`src/rtl/uart_pkg.sv`:
```
`default_nettype none
// ============================================================================
// Module      : uart_pkg
// Description : Shared UART types, constants and the baud divisor helper.
//               The PARITY state exists only when UART_RX_PARITY_EN is defined.
// Revision    : 1.0 - initial release
// ============================================================================
package uart_pkg;

  localparam int DATA_BITS = 8;

  typedef enum logic [2:0] {
    ST_IDLE   = 3'd0,
    ST_START  = 3'd1,
    ST_DATA   = 3'd2,
`ifdef UART_RX_PARITY_EN
    ST_PARITY = 3'd3,
`endif
    ST_STOP   = 3'd4,
    ST_BREAK  = 3'd5
  } rx_state_t;

  // Clock cycles per oversample tick, integer division.
  function automatic int calc_div(input int clk_freq, input int baud, input int oversample);
    return clk_freq / (baud * oversample);
  endfunction

endpackage
`default_nettype wire

```
`src/rtl/baud_tick_gen.sv`:
```
`default_nettype none
// ============================================================================
// Module      : baud_tick_gen
// Description : Free-running one-cycle tick every DIV clocks, with a
//               synchronous clear that restarts the count from zero.
// Revision    : 1.0 - initial release
// ============================================================================
module baud_tick_gen #(
  parameter int DIV = 10
) (
  input  logic clk,
  input  logic rst_n,
  input  logic clr,
  output logic tick
);

  localparam int            CW    = (DIV > 1) ? $clog2(DIV) : 1;
  localparam logic [CW-1:0] C_TOP = CW'(DIV - 1);

  logic [CW-1:0] cnt_q;
  logic [CW-1:0] cnt_d;

  // Next count: clear wins, otherwise wrap at DIV-1.
  always_comb begin
    cnt_d = cnt_q;
    if (clr) begin
      cnt_d = '0;
    end else if (cnt_q == C_TOP) begin
      cnt_d = '0;
    end else begin
      cnt_d = cnt_q + 1'b1;
    end
  end

  // Counter register.
  always_ff @(posedge clk) begin
    if (!rst_n) begin
      cnt_q <= '0;
    end else begin
      cnt_q <= cnt_d;
    end
  end

  assign tick = (cnt_q == C_TOP);

endmodule
`default_nettype wire

```
`src/rtl/uart_rx_deserializer.sv`:
```
`default_nettype none
// ============================================================================
// Module      : uart_rx_deserializer
// Description : Oversampling UART receiver, 8 data bits LSB first, 1 stop bit.
//               Define UART_RX_PARITY_EN for an even-parity bit and the
//               parity_err strobe.
// Revision    : 1.0 - initial release
// ============================================================================
module uart_rx_deserializer
  import uart_pkg::*;
#(
  parameter int CLK_FREQ   = 50_000_000,
  parameter int BAUD       = 19_200,
  parameter int OVERSAMPLE = 16
) (
  input  logic       clk,
  input  logic       rst_n,
  input  logic       i_Rx,
  output logic [7:0] dout,
  output logic       rx_done_tick,
  output logic       frame_err_tick,
  output logic       busy
`ifdef UART_RX_PARITY_EN
  ,
  output logic       parity_err
`endif
);

  localparam int DIV = calc_div(CLK_FREQ, BAUD, OVERSAMPLE);
  localparam int SW  = $clog2(OVERSAMPLE);
  localparam int BW  = $clog2(DATA_BITS);

  localparam logic [SW-1:0] C_MID      = SW'(OVERSAMPLE / 2 - 1);
  localparam logic [SW-1:0] C_LAST     = SW'(OVERSAMPLE - 1);
  localparam logic [BW-1:0] C_LAST_BIT = BW'(DATA_BITS - 1);

  // Synchronizer plus one history flop for falling-edge detection.
  logic sync1_q;
  logic sync2_q;
  logic prev_q;
  logic rx_s;
  logic w_fall;
  logic w_clr;
  logic w_tick;

  rx_state_t               state_q;
  logic [SW-1:0]           s_cnt_q;
  logic [BW-1:0]           bit_cnt_q;
  logic [DATA_BITS-1:0]    shift_q;
  logic [DATA_BITS-1:0]    dout_q;
  logic                    done_q;
  logic                    ferr_q;
`ifdef UART_RX_PARITY_EN
  logic                    par_q;
  logic                    perr_q;
`endif

  // Two-flop synchronizer on the async line, idle-high after reset.
  always_ff @(posedge clk) begin
    if (!rst_n) begin
      sync1_q <= 1'b1;
      sync2_q <= 1'b1;
      prev_q  <= 1'b1;
    end else begin
      sync1_q <= i_Rx;
      sync2_q <= sync1_q;
      prev_q  <= sync2_q;
    end
  end

  assign rx_s   = sync2_q;
  assign w_fall = prev_q & ~rx_s;
  // Restart the tick phase at the start-bit edge so sampling is centred.
  assign w_clr  = (state_q == ST_IDLE) && w_fall;

  baud_tick_gen #(
    .DIV (DIV)
  ) u_tick (
    .clk   (clk),
    .rst_n (rst_n),
    .clr   (w_clr),
    .tick  (w_tick)
  );

  // Receive state machine with registered data and strobe outputs.
  always_ff @(posedge clk) begin
    if (!rst_n) begin
      state_q   <= ST_IDLE;
      s_cnt_q   <= '0;
      bit_cnt_q <= '0;
      shift_q   <= '0;
      dout_q    <= '0;
      done_q    <= 1'b0;
      ferr_q    <= 1'b0;
`ifdef UART_RX_PARITY_EN
      par_q     <= 1'b0;
      perr_q    <= 1'b0;
`endif
    end else begin
      done_q <= 1'b0;
      ferr_q <= 1'b0;
`ifdef UART_RX_PARITY_EN
      perr_q <= 1'b0;
`endif
      case (state_q)
        ST_IDLE: begin
          if (w_fall) begin
            state_q <= ST_START;
            s_cnt_q <= '0;
          end
        end

        ST_START: begin
          if (w_tick) begin
            if (s_cnt_q == C_MID) begin
              s_cnt_q <= '0;
              if (!rx_s) begin
                state_q   <= ST_DATA;
                bit_cnt_q <= '0;
              end else begin
                state_q <= ST_IDLE;
              end
            end else begin
              s_cnt_q <= s_cnt_q + 1'b1;
            end
          end
        end

        ST_DATA: begin
          if (w_tick) begin
            if (s_cnt_q == C_LAST) begin
              s_cnt_q <= '0;
              shift_q <= {rx_s, shift_q[DATA_BITS-1:1]};
              if (bit_cnt_q == C_LAST_BIT) begin
`ifdef UART_RX_PARITY_EN
                state_q <= ST_PARITY;
`else
                state_q <= ST_STOP;
`endif
              end else begin
                bit_cnt_q <= bit_cnt_q + 1'b1;
              end
            end else begin
              s_cnt_q <= s_cnt_q + 1'b1;
            end
          end
        end

`ifdef UART_RX_PARITY_EN
        ST_PARITY: begin
          if (w_tick) begin
            if (s_cnt_q == C_LAST) begin
              s_cnt_q <= '0;
              par_q   <= rx_s;
              state_q <= ST_STOP;
            end else begin
              s_cnt_q <= s_cnt_q + 1'b1;
            end
          end
        end
`endif

        ST_STOP: begin
          if (w_tick) begin
            if (s_cnt_q == C_LAST) begin
              s_cnt_q <= '0;
              if (rx_s) begin
                state_q <= ST_IDLE;
`ifdef UART_RX_PARITY_EN
                // Even parity: data bits xor parity bit must be zero.
                if ((^shift_q) ^ par_q) begin
                  perr_q <= 1'b1;
                end else begin
                  dout_q <= shift_q;
                  done_q <= 1'b1;
                end
`else
                dout_q <= shift_q;
                done_q <= 1'b1;
`endif
              end else begin
                ferr_q  <= 1'b1;
                state_q <= ST_BREAK;
              end
            end else begin
              s_cnt_q <= s_cnt_q + 1'b1;
            end
          end
        end

        ST_BREAK: begin
          // Line must return high before a new start bit is accepted.
          if (rx_s) begin
            state_q <= ST_IDLE;
          end
        end

        default: begin
          state_q <= ST_IDLE;
        end
      endcase
    end
  end

  assign dout           = dout_q;
  assign rx_done_tick   = done_q;
  assign frame_err_tick = ferr_q;
  assign busy           = (state_q != ST_IDLE);
`ifdef UART_RX_PARITY_EN
  assign parity_err     = perr_q;
`endif

endmodule
`default_nettype wire

```
`config.mk`:
```
export PLATFORM = ihp-sg13g2
export DESIGN_NAME = uart_rx_deserializer
export DESIGN_NICKNAME = d
export VERILOG_FILES = /design/src/rtl/uart_pkg.sv /design/src/rtl/baud_tick_gen.sv /design/src/rtl/uart_rx_deserializer.sv
export SDC_FILE = /design/constraint.sdc
export NUM_CORES = 1
export LEC_CHECK = 0
export BUFFER_PORTS_ARGS = -buffer_cell sg13g2_buf_2
export CORE_MARGIN = 20
export CORE_UTILIZATION = 50
export CTS_CLUSTER_DIAMETER = 30
export DETAILED_ROUTE_END_ITERATION = 10
export PLACE_DENSITY = 0.79
export SYNTH_ARGS = -nofsm -noshare
export SYNTH_HDL_FRONTEND = slang
export SYNTH_SLANG_ARGS = --single-unit
```
`constraint.sdc`:
```
create_clock -name clk -period 1.75 [get_ports clk]
set_clock_uncertainty 0.15 [all_clocks]
set_input_delay 0.0875 -clock clk [delete_from_list [all_inputs] [get_ports clk]]
set_output_delay 0.0875 -clock clk [all_outputs]
set_load 0.005 [all_outputs]
```
==> results of run 1 <==
-- power by group through the flow --
| stage | Clock (mW) | Combinational, mW | Sequential, mW |
|---|---|---|---|
| after floorplan | 0 | 0.132 | 1.24 |
| after global placement | 0 | 0.166 | 1.24 |
| after detailed placement | 0 | 0.167 | 1.25 |
| after CTS | 0.403 | 0.171 | 1.23 |
| after global routing | 0.433 | 0.194 | 1.23 |
| final | 0.388 | 0.175 | 1.23 |
-- cell families after synthesis --
family                    Yosys count  share of synthesized area
AOI/OAI and AO/OA                  28                     0.0796
xor gates and xnor gates            9                     0.0354
buffers and inverters              20                     0.0428
DFF                                39                      0.517
muxes                              12                     0.0590
other                               1                    0.00197
and+or+nand+nor                   106                      0.264
-- worst paths after layout --
kind | to | slack, ns | depth (start not counted)
setup reg to reg | dout[5]$_SDFFE_PN0P_ | 0.23 | 6
hold / removal | rx_s$_SDFF_PN1_ | 0.13 | 1
setup / recovery | dout[5]$_SDFFE_PN0P_ | 0.23 | 6
hold reg to reg | rx_s$_SDFF_PN1_ | 0.13 | 1
-- synthesized netlist by cell type, types with 2 or more instances --
master / count / area [µm²]
dfrbpq_1: 39 / 1910
nor2_1: 20 / 145
nand2_1: 18 / 131
nand2b_1: 13 / 118
a21oi_1: 12 / 109
mux2_1: 12 / 218
and2_1: 11 / 99.8
nand3_1: 11 / 99.8
inv_1: 9 / 49.0
o21ai_1: 7 / 63.5
buf_1: 6 / 43.5
or2_1: 6 / 54.4
xor2_1: 6 / 87.1
a221oi_1: 4 / 58.1
and3_1: 4 / 50.8
nand4_1: 4 / 43.5
nor2b_1: 4 / 36.3
nor3_1: 4 / 36.3
a21o_1: 3 / 38.1
and4_1: 3 / 43.5
buf_2: 3 / 27.2
nor2b_2: 3 / 38.1
xnor2_1: 3 / 43.5
nor3_2: 2 / 32.7
-- metal layers --
metal / up-vias / wire (µm) / GRT usage
Metal5: - / 0 / 0
Metal4: 0 / 200 / 0
Metal3: 43 / 2290 / 0.0762
Metal2: 702 / 3140 / 0.149
Metal1: 848 / - / -
-- cell usage in the layout (no fill, tap or decap) --
cell | netlist | layout
dfrbpq_1 | 39 | 39
nor2_1 | 20 | 20
nor4_1 | 1 | 1
inv_1 | 9 | 10
nand3b_1 | 1 | 1
xor2_1 | 6 | 6
nor2b_2 | 3 | 3
buf_4 | 1 | 10
nand2_1 | 18 | 18
xnor2_1 | 3 | 3
nor3_1 | 4 | 4
a21oi_1 | 12 | 12
nor4_2 | 1 | 1
nor3_2 | 2 | 2
mux2_1 | 12 | 12
and3_1 | 4 | 4
nand3_1 | 11 | 11
or2_1 | 6 | 6
and4_1 | 3 | 3
a22oi_1 | 1 | 1
buf_1 | 6 | 12
and2_1 | 11 | 11
nor2b_1 | 4 | 4
o21ai_1 | 7 | 7
nand4_1 | 4 | 4
nand2b_1 | 13 | 13
a221oi_1 | 4 | 4
a21o_1 | 3 | 3
tiehi | 1 | 39
buf_2 | 3 | 13
a21oi_2 | 1 | 1
dlygate4sd3_1 | 0 | 2
-- repair_timing --
action / in CTS / in global routing
endpoints found under the setup margin: 0 / 0
endpoints found under the hold margin: 4 / 0
hold buffers: 2 / 0
-- registers in the layout (all words and copies together), names as in the netlist --
signal	cells
shift_q	8
rx_s	1
u_tick.cnt_q	8
rx_done_tick	1
state_q	3
s_cnt_q	4
bit_cnt_q	3
frame_err_tick	1
prev_q	1
dout	8
sync1_q	1
-- metrics by stage --
stage / hold slack (ns) / utilization / area (µm²) / total power [mW] / std cells
2_1_floorplan: 0.0343 / - / 3970 / 1.37 / 253
3_3_place_gp: 0.0997 / 0.574 / 4080 / 1.41 / 268
3_5_place_dp: 0.101 / 0.574 / 4080 / 1.41 / 268
4_1_cts: 0.138 / 0.598 / 4250 / 1.80 / 280
5_1_grt: 0.155 / 0.598 / 4250 / 1.86 / 280
6_report: 0.132 / 0.598 / 4250 / 1.79 / 280
-- area by class of cell --
cell class | count | area [µm²]
repair buffers | 28 | 252
multi-input cells | 155 | 1620
clock inverters | 1 | 5.44
inverters | 9 | 49.0
tie cells | 39 | 283
clock buffers | 9 | 131
flip-flops and latches | 39 | 1910
fillers | 383 | 2860
==> results.md, run 1 <==
- Hold path start: sync1_q$_SDFF_PN1_
- Detail Route Antenna Nets: 0
- Slew headroom: 0.858
- Initial antenna violation count: 0
- Area of the die: 0.0159 mm²
- Die H: 126 µm
- Initial drt markers: 144
- Final net count: 284
- Largest delay share family, worst path: simple AND/OR/NAND/NOR gates
- First-pass GRT wire length: 9420 µm
- Final worst-path cycle share: 0.866
- Post-CTS Setup Bufs: 0
- Min Tclk post-route: 1.52 ns
- Clock power frac: 0.216
- CTS HTree Levels: 3
- P_sw: 315 µW
- N_diodes: 0
- Required time worst endpoint: 1.71 ns
- Average vias per placed instance: 5.69
- FP Rows: 22
- VDD IR max: 0.00313 V
- GRT overflow: 0
- Detail Placement HPWL: 4160 µm
- Unique masters post-synth: 32
- CTS max path bufs: 2
- Final WS setup: 0.234 ns
- IO buf count: 13
- Hold Crit Class: flop to flop
- Crit path launch: u_tick.cnt_q[5]$_SDFF_PP0_
- Synth Cell Area: 0.00369 mm²
- # Taps: 0
- Clk sinks: 39
- Total Wirelength: 5630 µm
- Arrival @ worst endpoint: 1.47 ns
- #FFs+latches synth: 39
- Crit-path cells: nor2b_2, and4_1, nand4_1, buf_1, mux2_1, and2_1
- CTS resizes: 0
- Hold Vio Cnt, Final: 0
- Largest net degree at the start of global routing: 9
- CTS tree: done
- Pre-CTS WS: 0.272 ns
- CTS Buf Count: 9
- Leak pwr: 195 nW
- Critical-path maximum fanout: 8
- Synth Warn #: 1
- Reg2reg start: u_tick.cnt_q[5]$_SDFF_PP0_
- Max-fanout violation count: 0
- Share of power burned in registers: 0.686
- Avg Inst Size Synth: 17.2 µm²
- F_max: 660 MHz
- Worst-path clk slew: 0.04 ns
- RSZ-0062 raised after global routing: false
- Via Count: 1593
- Setup_tns: 0 ns
- Worst slew pin tran: 0.356 ns
- Pint: 1.48 mW
- Slowest-stage cell, CP: and4_1
- Final setup violating endpoints: 0
- TritonRoute pass-1 iters: 4
- IO Count: 14
- Routability congestion estimate: 0.464
- Buf/Inv on CP: 1
- Sw frac: 0.176
- Core Area: 0.00711 mm²
- CTS root buf: buf_4
- Vias in the first global route: 1620
- Worst-Skew Late Latency: 0.23 ns
- Worst Setup End Kind: flop
- Commonest register cell after synthesis: dfrbpq_1
- Post-Syn Instances: 215
- Share of layout cells above drive strength 1: 0.107
- Register area share after synthesis: 0.517
- Comb pwr share: 0.098
- Global-route usage over all layers: 0.0539
- Status: complete, no violations
- Worst Setup Path Type: flop to flop
- Max cap viols: 0
- Fin. max-slew vios: 0
- Largest stage delay, worst path: 0.26 ns
- PD cells: 422 mW/mm²
- Worst setup SP type: flop
- Residual DRC: 0
- Wirelength per Cell: 20.1 µm
- Die Wd: 126 µm
- Layout area overhead: 15.0%
- Initial core utilization: 0.520
(Power assumes the default switching activity.)
==> run 2: changes to the inputs <==
Settings changed: ABC_AREA set to 1, CORE_ASPECT_RATIO set to 0.7.
==> results.md, run 2 <==
- Final worst-path cycle share: 0.780 (-0.0861)
- Reg2reg start: u_tick.cnt_q[0]$_SDFF_PP0_
- Avg Inst Size Synth: 14.4 µm² (-16%)
- Final WS setup: 0.385 ns (+0.151 ns)
- Most frequent cells in the layout: 60 x nand2_1, 39 x dfrbpq_1, 39 x tiehi
- Worst-path clk slew: 0.04 ns (about the same)
- Initial antenna violation count: 0 (unchanged)
- Required time worst endpoint: 1.71 ns (about the same)
- Arrival @ worst endpoint: 1.32 ns (-0.15 ns)
- Setup_tns: 0 ns (unchanged)
- Max-fanout violation count: 0 (unchanged)
- Post-synthesis compound-gate area fraction: 0.0908 (+0.0112)
- FP Rows: 18 (-18%)
- Buf/Inv on CP: 2 (+1)
- Core Area: 0.00686 mm² (-3.5%)
- Synth top area cells: dfrbpq_1 53%, nand2_1 12%, nor2_1 6.5%
- First-pass GRT wire length: 9100 µm (-3.4%)
- VDD IR max: 0.00477 V (+52%)
- Register area share after synthesis: 0.531 (+0.0136)
- Largest delay share family, worst path: simple AND/OR/NAND/NOR gates
- Global-route usage over all layers: 0.0526 (-0.00133)
- Worst Setup End Kind: flop
- Worst Setup Path Type: flop to flop
- Routability congestion estimate: 0.463 (-0.13%)
- Final setup violating endpoints: 0 (unchanged)
- Detail Placement HPWL: 4300 µm (+3.4%)
- #FFs+latches synth: 39 (unchanged)
- TritonRoute pass-1 iters: 4 (unchanged)
- Unique masters post-synth: 22 (-31%)
- Initial core utilization: 0.525 (+0.00494)
- Die H: 111 µm (-12%)
- Average vias per placed instance: 5.23 (-8.2%)
- RSZ-0062 raised after global routing: false
- Simple-gate share of the synthesized area: 0.318 (+0.0543)
- Crit path launch: u_tick.cnt_q[0]$_SDFF_PP0_
- Largest stage delay, worst path: 0.24 ns (-0.02 ns)
- Final Core Density: 0.609 (+0.0109)
- Leak pwr: 181 nW (-7.1%)
- Final net count: 319 (+12%)
- Layout area overhead: 16.0%
- Hold path start: sync1_q$_SDFF_PN1_
- IO Count: 14 (unchanged)
- Worst slew pin tran: 0.267 ns (-0.0887 ns)
- Hold slack: 0.128 ns (-0.00423 ns)
- Fin. max-slew vios: 0 (unchanged)
- Critical-path maximum fanout: 6 (-2)
- Power Total: 2.14 mW (+19%)
- Hold Crit Class: flop to flop
- Residual DRC: 0 (unchanged)
- Area of the die: 0.0157 mm² (-1.1%)
- Post-Syn Instances: 250 (+16%)
- Initial drt markers: 70 (-51%)
- Vias in the first global route: 1657 (+2.3%)
- N_diodes: 0 (unchanged)
- Total Wirelength: 5410 µm (-4.0%)
- GRT overflow: 0 (unchanged)
- Synth Cell Area: 0.00360 mm² (-2.6%)
- CTS HTree Levels: 3 (unchanged)
- Max cap viols: 0 (unchanged)
- Slowest-stage cell, CP: dfrbpq_1
- Hold Vio Cnt, Final: 0 (unchanged)
- Largest area contributor in the netlist: dfrbpq_1
- CTS Buf Count: 9 (unchanged)
- Slew headroom: 0.894 (+0.0354)
- Pre-CTS WS: 0.379 ns (+0.107 ns)
- Crit-path cells: inv_4, nor2_2, nand2_1, nor2_1, nand2_1, nor2_2, inv_1, o21ai_1, a21oi_1
- IO buf count: 13 (unchanged)
- Most common cell after layout, fill and taps aside: nand2_1
- # fillers: 382 (-0.26%)
- Post-CTS Setup Bufs: 0 (unchanged)
- CTS tree: done
- Clk sinks: 39 (unchanged)
- Commonest register cell after synthesis: dfrbpq_1
- Largest family of logic cells by synthesized area: simple AND/OR/NAND/NOR gates
- Dominant cell by count in the synthesized netlist: nand2_1
- PD cells: 512 mW/mm² (+21%)
- CTS root buf: buf_4
- Worst setup SP type: flop
- Mux contribution to synthesized area: 0 (-0.0590)
- Largest net degree at the start of global routing: 9 (unchanged)
- Status: complete, no violations
- # Taps: 0 (unchanged)
- F_max: 733 MHz (+11%)
- Share of layout cells above drive strength 1: 0.114 (+0.00714)
- Worst-Skew Late Latency: 0.23 ns (about the same)
- CTS max path bufs: 2 (unchanged)
- Via Count: 1646 (+3.3%)
- Die Wd: 141 µm (+12%)
- Top cell type's share of synthesized area: 0.531 (+0.0136)
- Wirelength per Cell: 17.2 µm (-15%)
- Min Tclk post-route: 1.36 ns (-0.151 ns)
- XOR/XNOR share of the synthesized area: 0 (-0.0354)
- Most frequent cells after synthesis: 60 x nand2_1, 39 x dfrbpq_1, 32 x nor2_1
- Detail Route Antenna Nets: 0 (unchanged)
- Synth Warn #: 1 (unchanged)
[run 2: kinds of logic after synthesis]
family          count (synthesis)
flops                          39
buf+inv                        35
other cells                     1
compound gates                 36
simple gates                  139
[run 2: area by class of cell]
| class | instances | area, µm² | area share |
|---|---|---|---|
| clock buffer | 9 | 131 | 0.0313 |
| clock inverter | 1 | 5.44 | 0.00130 |
| sequential | 39 | 1910 | 0.458 |
| multi-input combinational | 175 | 1470 | 0.352 |
| inverter | 32 | 187 | 0.0448 |
| timing repair buffer | 20 | 187 | 0.0448 |
| tie | 39 | 283 | 0.0678 |
[run 2: path summary, 6_finish.rpt]
| check | cells past startpoint | slack [ns] | to |
|---|---|---|---|
| setup / recovery | 9 | 0.39 | shift_q[6]$_SDFFE_PN0P_ |
| hold / removal | 1 | 0.13 | rx_s$_SDFF_PN1_ |
| setup reg to reg | 9 | 0.39 | shift_q[6]$_SDFFE_PN0P_ |
| hold reg to reg | 1 | 0.13 | rx_s$_SDFF_PN1_ |
[run 2: metal layers]
layer   global-route usage  routed length [µm]  up-vias
Metal1                   -                   -      918
Metal2               0.132                2830      708
Metal3              0.0841                2480       20
Metal4                   0                 100        0
Metal5                   0                   0        -
[run 2: report_power, final]
part           switching, mW  internal [mW]  total, mW
combinational          0.311          0.145      0.456
clock                  0.193          0.190      0.383
sequential            0.0335           1.26       1.30
total                  0.537           1.60       2.14
[run 2: worst reg2reg max path, stage by stage, from the launching register on]
cell and delay, ns:
dfrbpq_1 0.24, inv_4 0.04, nor2_2 0.09, nand2_1 0.07, nor2_1 0.15, nand2_1 0.13
nor2_2 0.14, inv_1 0.09, o21ai_1 0.11, a21oi_1 0.05
[run 2: stage by stage]
| stage | instance area (µm²) | cells |
|---|---|---|
| 2_1_floorplan | 3870 | 288 |
| 3_3_place_gp | 4010 | 303 |
| 3_5_place_dp | 4010 | 303 |
| 4_1_cts | 4170 | 315 |
| 5_1_grt | 4170 | 315 |
| 6_report | 4170 | 315 |
[run 2: what timing repair did]
item	4_1_cts	5_1_grt
gates resized for setup	0	0
endpoints found under the hold margin	5	0
hold buffers	2	0
==> run 3: changes to the inputs <==
Clock period 1.75 ns to 1.3 ns, I/O delays scaled along.
==> results.md, run 3 (synthesis gave the netlist of run 2 again) <==
- Status: complete, no violations
- Final Core Density: 0.657 (+0.0487)
- Die Wd: 141 µm (unchanged)
- Final setup violating endpoints: 0 (unchanged)
- Metal2 Resource Use GR: 0.130 (-0.00210)
- Buf/Inv on CP: 2 (unchanged)
- Total Wirelength: 5900 µm (+9.1%)
- Min Tclk post-route: 1.25 ns (-0.119 ns)
- Detail Route Antenna Nets: 0 (unchanged)
- Required time worst endpoint: 1.26 ns (-0.45 ns)
- GR Util Metal3: 0.0898 (+0.00570)
- Vias in the first global route: 1728 (+4.3%)
- CTS max path bufs: 2 (unchanged)
- Global-route usage over all layers: 0.0537 (+0.00117)
- IO buf count: 13 (unchanged)
- IO Count: 14 (unchanged)
- Max-fanout violation count: 0 (unchanged)
- TritonRoute pass-1 iters: 4 (unchanged)
- Share of layout cells above drive strength 1: 0.208 (+0.0933)
- Hold path start: sync1_q$_SDFF_PN1_
- Via Count: 1768 (+7.4%)
- Most frequent CP cell: nand2_1
- Most frequent cells in the layout: 50 x nand2_1, 39 x tiehi, 32 x dfrbpq_1
- CTS root buf: buf_4
- Final worst-path cycle share: 0.959 (+0.179)
- Average vias per placed instance: 5.17 (-1.1%)
- Fin. max-slew vios: 0 (unchanged)
- Initial core utilization: 0.525 (unchanged)
- Wire length on Metal2: 3080 µm (+9.0%)
- Detail Placement HPWL: 4320 µm (+0.30%)
- Worst-path clk slew: 0.04 ns (about the same)
- Wirelength per Cell: 17.2 µm (+0.47%)
- F_max: 802 MHz (+9.5%)
- Largest net degree at the start of global routing: 9 (unchanged)
- Area of the die: 0.0157 mm² (unchanged)
- Worst setup SP type: flop
- VDD IR max: 0.00892 V (+87%)
- Clk sinks: 39 (unchanged)
- Largest delay share family, worst path: simple AND/OR/NAND/NOR gates
- Power Total: 3.07 mW (+44%)
- CTS HTree Levels: 3 (unchanged)
- RSZ-0062 raised after global routing: true
- Pre-CTS WS: 0.00417 ns (-0.375 ns)
- Slowest-stage cell, CP: dfrbpq_2
- Crit-path cells: buf_1, nand3_1, nand3_1, buf_2, nand2_1, nand2_2, nor2_2, nand2_1, nand2_1, nor2_1
- Hold slack: 0.124 ns (-0.00357 ns)
- Reg2reg start: state_q[1]$_SDFFE_PN0P_
- Die H: 111 µm (unchanged)
- DR WL Metal4: 182 µm (+82%)
- Routed wl Metal3: 2640 µm (+6.2%)
- Largest stage delay, worst path: 0.21 ns (-0.03 ns)
- CTS tree: done
- Max cap viols: 0 (unchanged)
- Initial antenna violation count: 0 (unchanged)
- GRT overflow: 0 (unchanged)
- Arrival @ worst endpoint: 1.20 ns (-0.12 ns)
- Flop-to-flop setup slack: 0.05 ns (-0.33 ns)
- Worst Setup End Kind: flop
- Hold path depth: 1 (unchanged)
- Final net count: 346 (+8.5%)
- Register-to-Register Path Depth: 10 (+1)
- Final WS setup: 0.0538 ns (-0.331 ns)
- FP Rows: 18 (unchanged)
- # Taps: 0 (unchanged)
- Residual DRC: 0 (unchanged)
- Hold Crit Class: flop to flop
- GRT busiest layer: Metal2
- FF-to-FF End: s_cnt_q[3]$_SDFFE_PN0P_
- CTS Buf Count: 9 (unchanged)
- Core Area: 0.00686 mm² (unchanged)
- Slew headroom: 0.924 (+0.0301)
- Hold Vio Cnt, Final: 0 (unchanged)
- Routability congestion estimate: 0.463 (about the same)
- Critical-path maximum fanout: 7 (+1)
- Routing usage on Metal4: 0 (unchanged)
- First-pass GRT wire length: 9500 µm (+4.4%)
- Most common cell after layout, fill and taps aside: nand2_1
- N_diodes: 0 (unchanged)
- Worst Setup Path Type: flop to flop
- Worst slew pin tran: 0.191 ns (-0.0754 ns)
- Leak pwr: 168 nW (-7.3%)
- Hold Path Sink: rx_s$_SDFF_PN1_
- PD cells: 681 mW/mm² (+33%)
- Layout area overhead: 25.3%
- Initial drt markers: 105 (+50%)
- Worst-Skew Late Latency: 0.22 ns (about the same)
==> run 3: cell count changes in the layout (fill, tap and decap cells not counted), sizes merged <==
cell | previous run | this run
buf | 27 | 54
==> run 3: timing repair <==
action / in CTS / in global routing
pin swaps: 0 / 13
setup buffers: 0 / 15
endpoints found under the hold margin: 4 / 0
hold buffers: 2 / 0
resized for setup: 1 / 33
setup endpoints to repair: 2 / 27
==> run 3: cell type report <==
type,count,area [µm²]
Multi-Input combinational cell,175,1550
Timing Repair Buffer,47,412
Clock buffer,9,131
Clock inverter,1,5.44
Fill cell,347,2350
Inverter,32,205
Sequential cell,39,1920
Tie cell,39,283
==> run 3: metal layers <==
metal   vias up  part of all wire
Metal4        0             0.031
Metal5        -                 0
Metal3       40              0.45
Metal2      757              0.52
Metal1      971                 -
==> run 3: worst register-to-register path, stage by stage, from the launching register on <==
cell      delay (ns)
dfrbpq_2        0.21
buf_1           0.07
nand3_1         0.05
nand3_1         0.12
buf_2           0.11
nand2_1         0.05
nand2_2         0.05
nor2_2          0.16
nand2_1         0.08
nand2_1         0.05
nor2_1          0.04
==> run 3: worst max path at each step <==
stage | start | end | slack (ns) | cells after the start
2_1_floorplan | u_tick.cnt_q[0]$_SDFF_PP0_ | dout[0]$_SDFFE_PN0P_ | 0.10 | 8
3_3_place_gp | u_tick.cnt_q[0]$_SDFF_PP0_ | shift_q[6]$_SDFFE_PN0P_ | 0.02 | 9
3_5_place_dp | u_tick.cnt_q[0]$_SDFF_PP0_ | bit_cnt_q[2]$_SDFFE_PN0P_ | 0.004 | 10
4_1_cts | state_q[0]$_SDFFE_PN0P_ | s_cnt_q[2]$_SDFFE_PN0P_ | 0.01 | 10
5_1_grt | state_q[1]$_SDFFE_PN0P_ | s_cnt_q[3]$_SDFFE_PN0P_ | -0.04 | 9
6_report | state_q[1]$_SDFFE_PN0P_ | s_cnt_q[3]$_SDFFE_PN0P_ | 0.05 | 10
==> run 3: per-stage QoR <==
| step | setup TNS (ns) | area [µm²] | cells |
|---|---|---|---|
| floorplan | 0 | 3870 | 288 |
| detailed placement | 0 | 4120 | 315 |
| global placement | 0 | 4120 | 315 |
| CTS | 0 | 4290 | 327 |
| finish | 0 | 4510 | 342 |
| global route | -0.258 | 4510 | 342 |
==> run 3: power breakdown <==
part	internal [mW]	total, mW	switching (mW)
registers	1.71	1.75	0.0432
clock network	0.256	0.508	0.253
logic	0.297	0.810	0.512
total	2.26	3.07	0.808
